[src/rtl/eth_10g_mac_tx_st_frame_guard.sv]
// Avalon-ST TX framing guard.
// Accepted beats pass through a framing FSM into a 2-entry FIFO skid buffer.
// The FSM closes malformed or overlong packets with EOP and error[0], and it
// discards stray beats. Abnormal events are tallied in saturating counters.
module eth_10g_mac_tx_st_frame_guard #(
    parameter int MAX_BEATS = 1520,
    parameter int CNT_W     = 16
) (
    input  logic             clk,
    input  logic             reset_n,
    output logic             in_ready,
    input  logic             in_valid,
    input  logic [63:0]      in_data,
    input  logic [2:0]       in_error,
    input  logic             in_startofpacket,
    input  logic             in_endofpacket,
    input  logic [2:0]       in_empty,
    input  logic             out_ready,
    output logic             out_valid,
    output logic [63:0]      out_data,
    output logic [2:0]       out_error,
    output logic             out_startofpacket,
    output logic             out_endofpacket,
    output logic [2:0]       out_empty,
    output logic [CNT_W-1:0] stray_cnt,
    output logic [CNT_W-1:0] trunc_cnt,
    output logic [CNT_W-1:0] oversize_cnt
);

    localparam logic [1:0]  ST_IDLE   = 2'd0;
    localparam logic [1:0]  ST_IN_PKT = 2'd1;
    localparam logic [1:0]  ST_DROP   = 2'd2;
    localparam logic [16:0] MAX_BEATS_L = 17'(MAX_BEATS);

    // Stored beat layout: {data, error, sop, eop, empty}
    localparam int BEAT_W = 64 + 3 + 1 + 1 + 3;

    logic [1:0]        state_reg, state_next;
    logic [15:0]       beat_cnt_reg, beat_cnt_next;
    logic [BEAT_W-1:0] mem_reg [0:1];
    logic              wr_ptr_reg;
    logic              rd_ptr_reg;
    logic [1:0]        count_reg, count_next;
    logic              in_ready_reg;
    logic              out_valid_reg;

    logic              accept;
    logic              push;
    logic              pop;
    logic              forced;
    logic              f_sop;
    logic              f_eop;
    logic [2:0]        f_err;
    logic [2:0]        f_empty;
    logic [2:0]        cnt_inc;
    logic [CNT_W-1:0]  status_cnt_reg [0:2];

    assign accept = in_valid & in_ready_reg;
    assign pop    = out_valid_reg & out_ready;

    // Framing decision for the beat being accepted this cycle
    always_comb begin
        state_next    = state_reg;
        beat_cnt_next = beat_cnt_reg;
        push          = 1'b0;
        forced        = 1'b0;
        f_sop         = in_startofpacket;
        f_eop         = in_endofpacket;
        f_err         = in_error;
        cnt_inc       = 3'b000;
        if (accept) begin
            case (state_reg)
                ST_IDLE: begin
                    if (in_startofpacket) begin
                        push = 1'b1;
                        if (!in_endofpacket) begin
                            state_next    = ST_IN_PKT;
                            beat_cnt_next = 16'd1;
                        end
                    end else begin
                        cnt_inc[0] = 1'b1;
                    end
                end
                ST_IN_PKT: begin
                    push = 1'b1;
                    if (in_startofpacket) begin
                        // New packet started before the old one ended: close the old one
                        forced     = 1'b1;
                        f_sop      = 1'b0;
                        cnt_inc[1] = 1'b1;
                        state_next = ST_DROP;
                    end else if (in_endofpacket) begin
                        state_next = ST_IDLE;
                    end else if (({1'b0, beat_cnt_reg} + 17'd1) == MAX_BEATS_L) begin
                        forced     = 1'b1;
                        cnt_inc[2] = 1'b1;
                        state_next = ST_DROP;
                    end else begin
                        beat_cnt_next = beat_cnt_reg + 16'd1;
                    end
                end
                ST_DROP: begin
                    if (in_endofpacket) begin
                        state_next = ST_IDLE;
                    end
                end
                default: state_next = ST_IDLE;
            endcase
        end
        if (forced) begin
            f_eop    = 1'b1;
            f_err[0] = 1'b1;
        end
        f_empty = (f_eop && !forced) ? in_empty : 3'd0;
    end

    assign count_next = count_reg + {1'b0, push} - {1'b0, pop};

    // FSM, packet length and buffer bookkeeping
    always_ff @(posedge clk or negedge reset_n) begin
        if (!reset_n) begin
            state_reg     <= ST_IDLE;
            beat_cnt_reg  <= 16'd0;
            wr_ptr_reg    <= 1'b0;
            rd_ptr_reg    <= 1'b0;
            count_reg     <= 2'd0;
            in_ready_reg  <= 1'b0;
            out_valid_reg <= 1'b0;
        end else begin
            state_reg     <= state_next;
            beat_cnt_reg  <= beat_cnt_next;
            count_reg     <= count_next;
            in_ready_reg  <= (count_next < 2'd2);
            out_valid_reg <= (count_next != 2'd0);
            if (push) wr_ptr_reg <= ~wr_ptr_reg;
            if (pop)  rd_ptr_reg <= ~rd_ptr_reg;
        end
    end

    // Buffer storage; cleared on reset so out_* payload reads zero
    generate
        for (genvar gi = 0; gi < 2; gi++) begin : g_entry
            always_ff @(posedge clk or negedge reset_n) begin
                if (!reset_n) begin
                    mem_reg[gi] <= '0;
                end else if (push && (wr_ptr_reg == gi[0])) begin
                    mem_reg[gi] <= {in_data, f_err, f_sop, f_eop, f_empty};
                end
            end
        end
    endgenerate

    // Saturating status counters: 0 stray, 1 trunc, 2 oversize
    generate
        for (genvar gi = 0; gi < 3; gi++) begin : g_cnt
            always_ff @(posedge clk or negedge reset_n) begin
                if (!reset_n) begin
                    status_cnt_reg[gi] <= '0;
                end else if (cnt_inc[gi] && (status_cnt_reg[gi] != {CNT_W{1'b1}})) begin
                    status_cnt_reg[gi] <= status_cnt_reg[gi] + 1'b1;
                end
            end
        end
    endgenerate

    assign in_ready     = in_ready_reg;
    assign out_valid    = out_valid_reg;
    assign {out_data, out_error, out_startofpacket, out_endofpacket, out_empty} = mem_reg[rd_ptr_reg];
    assign stray_cnt    = status_cnt_reg[0];
    assign trunc_cnt    = status_cnt_reg[1];
    assign oversize_cnt = status_cnt_reg[2];

endmodule

[config.mk]
export PLATFORM = ihp-sg13g2
export DESIGN_NAME = eth_10g_mac_tx_st_frame_guard
export DESIGN_NICKNAME = d
export VERILOG_FILES = /design/src/rtl/eth_10g_mac_tx_st_frame_guard.sv
export SDC_FILE = /design/constraint.sdc
export NUM_CORES = 1
export LEC_CHECK = 0
export BUFFER_PORTS_ARGS = -buffer_cell sg13g2_buf_2
export CORE_MARGIN = 20
export CORE_UTILIZATION = 35
export CTS_CLUSTER_DIAMETER = 150
export DETAILED_ROUTE_END_ITERATION = 8
export SYNTH_ARGS = -nofsm -noshare
export SYNTH_HDL_FRONTEND = slang
export SYNTH_SLANG_ARGS = --single-unit
[constraint.sdc]
create_clock -name clk -period 2.4 [get_ports clk]
set_clock_uncertainty 0.2 [all_clocks]
set_input_delay 0.48 -clock clk [delete_from_list [all_inputs] [get_ports clk]]
set_output_delay 0.48 -clock clk [all_outputs]
set_load 0.02 [all_outputs]
==> impl_metrics.tcl, run 1 <==
set metrics [dict create \
    status "completed" \
    num_rows 59 \
    vias 6593 \
    critPathSlowestCell "dfrbpq_1" \
    critPathLaunchType "flip-flop" \
    cts-root-buf "buf_8" \
    use_metal4_pct 0.0961 \
    synthTopCellsByCount "dfrbpq_1, mux2_1, nand2_1, xnor2_1, nor2_1" \
    yosys-top-cells-area "dfrbpq_1, mux2_1, xnor2_1" \
    overflow 0 \
    synth_area_per_cell_um2 22.7 \
    grt_usage_pct 6.21 \
    die_h_um 267 \
    maxSlewHeadroom_pct 82.8 \
    critPathRequiredTime_ns 1.72 \
    nets 1140 \
    maxSlewViolCount 0 \
    syn_inst 793 \
    worstPathCellList "buf_2 > buf_1 > mux2_1 > buf_2" \
    clockPowerShare_pct 20.6 \
    initial_utilization_pct 35.7 \
    htree_levels 2 \
    clk_latency_ns 0.30 \
    tapCellCount 0 \
    path_common_cell "buf_2" \
    grt_pass1_wl_mm 52.4 \
    crit_buf_inv 3 \
    ys_seq_elements 216 \
    avgRoutedWirePerCell_um 32.1 \
    pwr-share-comb_pct 27.0 \
    numCtsBuffers 32 \
    synth.most_common_cell "dfrbpq_1" \
    maxCapViolCount 0 \
    fp.dieW_um 267 \
    p_switching_mw 3.26 \
    p_leak_nw 1980 \
    cts_sinks 216 \
    synth_seq_area_share_pct 58.7 \
    arrival_ns 1.35 \
    tightest_slew_ns 0.432 \
    place.gp.congestion 0.579 \
    crit_fanout 8 \
    cts.path.max_buffers 3 \
    grt_max_degree 9 \
    antenna_found_initial 0 \
    metal2_usage_pct 14.5 \
    cts_resized 0 \
    antenna_cells 0 \
    fin_setup_tns_ns 0 \
    finalCritPeriodShare_pct 84.5 \
    critPathKind "flip-flop to output pin" \
    fin_total_pwr_mw 13.9 \
    hold_ws_ns 0.0796 \
    syn-num-nets 869 \
    yosys.area.top_type "dfrbpq_1" \
    area_growth_pct 18.5 \
    synthesis.area_um2 18000 \
    fmax_mhz 493 \
    path_delay_family "buffers and inverters" \
    drt_pass1_iterations 4 \
    vdd_drop_max_uv 8910 \
    ant_nets 0 \
    drive_gt1_share_pct 23.8 \
    grt_setup_unrepaired "false" \
    synth_flop_cell "dfrbpq_1" \
    hold_class "flip-flop to flip-flop" \
    grt.busiest_layer "Metal2" \
    hpwl_mm 26.9 \
    drv_fanout 0 \
    ys.warnings.count 1 \
    grtUsagemetal3_pct 10.6 \
    drt_wl_total_mm 34.1 \
    period_needed_ns 2.03 \
    max_stage_delay_ns 0.31 \
    synth_top_area_share_pct 58.7 \
    sequentialPowerShare_pct 52.4 \
    hold_buffers 0 \
    largest_reg_flops 144 \
    powerDensity_nw_per_um2 648 \
    postCtsSetupBuffers 0 \
    port_buffers 197 \
    io_pins 198 \
    intPower_mw 10.6 \
    first_iter_violations 197 \
    endpoint_kind "output pin" \
    hold_viol 0 \
    ys_types 32 \
    via_per_inst 6.20 \
    die_area_um2 71300 \
    final_cells 1063 \
    dp.cells 1030 \
    clk_pin_slew_ns 0.03 \
    setup_violations 0 \
    grt_pass1_vias 7329 \
    core_area_um2 50500 \
    cts_tree "built" \
    drc_errors 0 \
    power_switching_share_pct 23.5 \
]
## power groups by stage
| stage | logic [mW] | clock network [mW] | registers (mW) |
|---|---|---|---|
| after floorplan | 2.58 | 0 | 7.17 |
| after global placement | 3.76 | 0 | 7.30 |
| after detailed placement | 3.78 | 0 | 7.32 |
| after CTS | 3.81 | 2.89 | 7.28 |
| after global routing | 4.05 | 3.03 | 7.39 |
| final | 3.74 | 2.86 | 7.27 |
## area by class of cell
class                           instances  area (µm²)
Multi-Input combinational cell        502        6770
Fill cell                            2933       29100
Inverter                               23         125
Timing Repair Buffer                  289        2520
Clock buffer                           33        1390
Sequential cell                       216       10600
## layout by cell type, fill, tap and decap left out, types with 19 or more instances in the layout
cell type and n:
dfrbpq_1 216, mux2_1 211, buf_2 208, buf_1 77, nand2_1 42, xnor2_1 30
nor2_1 29, nand3_1 28, buf_16 28, inv_1 23, o21ai_1 23, nand4_1 21
a21oi_1 19
## per-stage QoR
stage               utilization, %  cell area (µm²)  setup slack [ns]
floorplan                        -            18000             0.583
global placement              39.6            20000             0.301
detailed placement            39.6            20000             0.267
CTS                           42.3            21400             0.303
global route                  42.3            21400             0.237
finish                        42.3            21400             0.373
## routing by layer
metal	vias to the layer above	wire length, µm
Metal3	42	16400
Metal5	-	0
Metal1	3506	-
Metal2	3045	17300
Metal4	0	384
## worst paths after layout
kind,start,to,slack (ns),cells after the start
max in group asynchronous,reset_n,mem_reg[117],1.10,4
max,rd_ptr_reg,out_data[27],0.37,4
min in group asynchronous,reset_n,mem_reg[37],0.40,2
max reg2reg,state_reg[0],mem_reg[138],0.63,6
min,mem_reg[77],mem_reg[77],0.08,2
min reg2reg,mem_reg[77],mem_reg[77],0.08,2
## logic make-up after synthesis
family                 synth area share [%]
AO/OA/AOI/OAI                          3.01
XOR/XNOR                               3.14
AND/OR/NAND/NOR                        10.2
flip-flops                             58.7
buffers and inverters                  3.82
multiplexers                           21.2
## worst reg2reg max path: stages (launching register included)
cell and delay [ns]:
dfrbpq_1 0.23, or2_1 0.16, nor2b_1 0.19, nor2b_1 0.21
buf_2 0.18, buf_1 0.25, mux2_1 0.22
(Power assumes the default switching activity.)
==> run 2: changes to the inputs <==
clock period = 1.6 ns   (was 2.4 ns; I/O delays follow)
==> run 2 against run 1 <==
Clock-buffer cell count unchanged. Via count up 6.0%. Non-clock buffer count up 103. Global-route usage up 0.24 points. Power up 60%. Utilization up 4.1 points. Sequential power up 50%. Sequential share of layout area down 4.3 points. Critical path type is now flip-flop to flip-flop.
==> impl_metrics.tcl, run 2 (synthesis results as in run 1) <==
set metrics [dict create \
    core_area_um2 50500 \
    pwr-share-comb_pct 31.5 \
    largest_reg_flops 144 \
    tapCellCount 0 \
    arrival_ns 1.54 \
    drive_gt1_share_pct 27.6 \
    sequentialPowerShare_pct 49.2 \
    avgRoutedWirePerCell_um 30.8 \
    hold_ws_ns 0.0240 \
    final_cell_mix "dfrbpq_1, mux2_1, buf_2, buf_1, buf_8" \
    grt_pass1_vias 7716 \
    ant_nets 0 \
    port_buffers 197 \
    first_iter_violations 249 \
    drc_errors 0 \
    dr_wl_metal3_mm 17.1 \
    final_common_cell "dfrbpq_1" \
    wl_metal4_um 293 \
    tightest_slew_ns 0.359 \
    vdd_drop_max_uv 7640 \
    ff_latch_area_um2 10600 \
    hold_class "primary input to flip-flop" \
    antenna_found_initial 0 \
    critPathKind "flip-flop to flip-flop" \
    endpoint_kind "flip-flop" \
    grt_setup_unrepaired "true" \
    die_area_um2 71300 \
    drt_wl_total_mm 35.9 \
    area_growth_pct 30.0 \
    powerDensity_nw_per_um2 944 \
    drt_pass1_iterations 4 \
    place.gp.congestion 0.574 \
    nets 1243 \
    maxSlewViolCount 0 \
    clockPowerShare_pct 19.4 \
    intPower_mw 17.0 \
    num_rows 59 \
    drt-metal2-wl_mm 18.5 \
    grt_max_degree 9 \
    highest_layer "Metal4" \
    die_h_um 267 \
    cts_tree "built" \
    hpwl_mm 27.5 \
    grt_usage_pct 6.45 \
    fmax_mhz 638 \
    cts-root-buf "buf_8" \
    maxCapViolCount 0 \
    io_pins 198 \
    finalCritPeriodShare_pct 97.9 \
    drv_fanout 0 \
    grt_pass1_wl_mm 54.6 \
    vias 6988 \
    finalCoreUtilization_pct 46.4 \
    fp.dieW_um 267 \
    antenna_cells 0 \
    setup_violations 0 \
    p_switching_mw 5.14 \
    crit_fanout 4 \
    initial_utilization_pct 35.7 \
    cts_sinks 216 \
    fin_total_pwr_mw 22.1 \
    via_per_inst 5.99 \
    fin_setup_tns_ns 0 \
    critPathRequiredTime_ns 1.57 \
    cts.path.max_buffers 3 \
    overflow 0 \
    clk_latency_ns 0.30 \
    period_needed_ns 1.57 \
    hold_viol 0 \
    status "completed" \
    fillers 2838 \
    numCtsBuffers 32 \
    htree_levels 2 \
    p_leak_nw 1890 \
    clk_pin_slew_ns 0.03 \
    critPathLaunchType "flip-flop" \
    multi_input_area_um2 6830 \
    power_switching_share_pct 23.2 \
    maxSlewHeadroom_pct 85.7 \
]
==> run 2: critical path: stages, from the launching register on <==
cell	delay (ns)
dfrbpq_2	0.20
nand3b_1	0.15
buf_4	0.13
nor4_2	0.15
buf_2	0.11
and4_1	0.18
and3_1	0.15
mux2_1	0.16
==> run 2: cell type report <==
class	instances	area share [%]
Sequential cell	216	45.1
Multi-Input combinational cell	502	29.1
Timing Repair Buffer	392	19.3
Clock buffer	33	5.92
Inverter	23	0.534
==> run 2: power groups by stage <==
| stage | combinational, mW | clock, mW | sequential (mW) |
|---|---|---|---|
| after floorplan | 3.90 | 0 | 10.8 |
| after global placement | 5.98 | 0 | 10.9 |
| after detailed placement | 6.03 | 0 | 10.9 |
| after CTS | 6.34 | 4.35 | 10.9 |
| after global routing | 7.45 | 4.53 | 11.1 |
| final | 6.97 | 4.29 | 10.9 |
==> run 2: metal layers <==
layer	global-route usage, %	vias up
Metal4	0	0
Metal5	0	-
Metal1	-	3700
Metal2	15.0	3238
Metal3	11.1	50
==> run 2: per-stage QoR <==
step,instance area (µm²),setup WS (ns),instances
after detailed placement,20800,-0.170,1087
after floorplan,18100,-0.0387,793
final,23400,0.0333,1166
after global routing,23400,-0.0603,1166
after CTS,22700,0.00454,1139
after global placement,20800,-0.172,1087
==> run 2: what timing repair did <==
action | in CTS | in global routing
setup buffers | 0 | 13
gates cloned | 0 | 0
endpoints found under the setup margin | 75 | 121
gates resized for setup | 27 | 41
endpoints found under the hold margin | 27 | 18
pin swaps | 0 | 7
hold buffers | 19 | 14
==> run 2: worst paths after layout <==
| check | startpoint | end | slack (ns) | depth (start not counted) |
|---|---|---|---|---|
| setup / recovery | in_ready | stray_cnt[14] | 0.03 | 7 |
| hold / removal | in_data[39] | mem_reg[47] | 0.02 | 2 |
| setup reg to reg | in_ready | stray_cnt[14] | 0.03 | 7 |
| hold reg to reg | mem_reg[0] | mem_reg[0] | 0.08 | 2 |
| max in group asynchronous | reset_n | state_reg[1] | 0.56 | 3 |
| min in group asynchronous | reset_n | stray_cnt[7] | 0.12 | 1 |
==> run 3: changes to the inputs <==
CELL_PAD_IN_SITES_DETAIL_PLACEMENT = 0   (was default)
CELL_PAD_IN_SITES_GLOBAL_PLACEMENT = 1   (was default)
PLACE_DENSITY_LB_ADDON = 0.1   (was default)
==> run 3 against run 2 <==
Worst setup slack improved by 0.017 ns. Fmax increased by 1.1%. Non-clock buffer count increased by 8. Die area unchanged. Clock-buffer cell count unchanged. Wire length increased by 3.1%. Global-route usage increased by 0.26 points. Largest power group unchanged.
==> impl_metrics.tcl, run 3 (synthesis results as in run 1) <==
set metrics [dict create \
    powerDensity_nw_per_um2 920 \
    crit_fanout 8 \
    hp-start "in_data[6]" \
    vias 6845 \
    endpoint_kind "output pin" \
    drt_pass1_iterations 5 \
    first_iter_violations 180 \
    tightest_slew_ns 0.307 \
    drt_wl_total_mm 37.1 \
    setup_violations 0 \
    via_per_inst 5.83 \
    grt_pass1_wl_mm 56.3 \
    critPathLaunch "rd_ptr_reg" \
    htree_levels 2 \
    overflow 0 \
    worstReg2RegStart "stray_cnt[5]" \
    grtUsagemetal3_pct 11.7 \
    vdd_drop_max_uv 15000 \
    core_area_um2 50500 \
    critPathRequiredTime_ns 1.08 \
    final_common_cell "buf_2" \
    antenna_cells 0 \
    cts_tree "built" \
    die_area_um2 71300 \
    status "completed" \
    critPathLaunchType "flip-flop" \
    place.gp.congestion 0.554 \
    clk_latency_ns 0.30 \
    grt_pass1_vias 7709 \
    drv_fanout 0 \
    rrSetupSlack_ns 0.10 \
    finalCoreUtilization_pct 46.4 \
    num_rows 59 \
    arrival_ns 1.03 \
    cts-root-buf "buf_8" \
    fillers 2869 \
    cts.path.max_buffers 3 \
    hold_viol 0 \
    grt_setup_unrepaired "true" \
    metal2_usage_pct 15.5 \
    numCtsBuffers 32 \
    nets 1251 \
    final_cell_mix "buf_2, dfrbpq_1, mux2_1, buf_1, buf_8" \
    fp.dieW_um 267 \
    cts_sinks 216 \
    use_metal4_pct 0 \
    port_buffers 197 \
    hpwl_mm 29.0 \
    initial_utilization_pct 35.7 \
    maxSlewHeadroom_pct 87.8 \
    fin_total_pwr_mw 21.6 \
    maxSlewViolCount 0 \
    ant_nets 0 \
    tapCellCount 0 \
    grt.busiest_layer "Metal2" \
    area_growth_pct 29.9 \
    die_h_um 267 \
    grt_usage_pct 6.71 \
    io_pins 198 \
    period_needed_ns 1.55 \
    finalCritPeriodShare_pct 96.8 \
    largest_reg_flops 144 \
    drc_errors 0 \
    p_leak_nw 1890 \
    hold_class "primary input to flip-flop" \
    fmax_mhz 645 \
    drive_gt1_share_pct 27.4 \
    avgRoutedWirePerCell_um 31.6 \
    clk_pin_slew_ns 0.03 \
    antenna_found_initial 0 \
    maxCapViolCount 0 \
    critPathKind "flip-flop to output pin" \
    grt_max_degree 9 \
]
-- run 3: cell types whose count changed in the layout (fill, tap and decap cells not counted), sizes merged --
cell         before  now
dlygate4sd3      33   43
buf             392  390
-- run 3: worst paths after layout --
path                                  to  cells after the start
setup / recovery             out_data[1]                      5
hold / removal               mem_reg[14]                      2
setup reg to reg           stray_cnt[14]                      6
hold reg to reg              mem_reg[72]                      2
max in group asynchronous    mem_reg[47]                      3
min in group asynchronous   stray_cnt[5]                      2
-- run 3: area by class of cell --
cell class / instances / area, µm² / share of cell area [%]
Inverter: 23 / 125 / 0.534
Clock buffer: 33 / 1390 / 5.92
Sequential cell: 216 / 10600 / 45.2
Timing Repair Buffer: 400 / 4540 / 19.4
Multi-Input combinational cell: 502 / 6800 / 29.0
-- run 3: critical path, stage by stage (launching register included) --
cell and delay, ns:
dfrbpq_2 0.20, buf_8 0.10, buf_8 0.10, buf_8 0.08, mux2_1 0.15, buf_2 0.10
-- run 3: per-stage QoR --
stage	setup TNS [ns]	area, µm²	setup WS [ns]	instances	hold slack [ns]
after CTS	-0.0395	23100	-0.00841	1162	0.000240
after global routing	-0.190	23400	-0.0359	1174	0.000294
after detailed placement	-2.24	21100	-0.0606	1097	0.0772
after floorplan	-1.55	18100	-0.0387	793	0.0623
final	0	23400	0.0506	1174	0.0246
after global placement	-2.36	21100	-0.0605	1097	0.0707
-- run 3: repair_timing --
item / CTS / global route
setup buffers: 1 / 2
hold endpoints to repair: 52 / 15
hold buffers: 32 / 11
gates resized for setup: 16 / 18
pin swaps: 0 / 4
setup endpoints to repair: 61 / 69
-- run 3: report_power, final --
part	total, mW	internal, mW	switching [mW]
sequential	10.9	10.2	0.709
clock	4.29	2.76	1.53
combinational	6.41	3.66	2.76
-- run 3: layer usage --
| layer | routed length [µm] | part of all wire, % |
|---|---|---|
| Metal2 | 19300 | 52 |
| Metal3 | 17700 | 48 |
| Metal4 | 64 | 0.17 |
| Metal5 | 3 | 0.0081 |
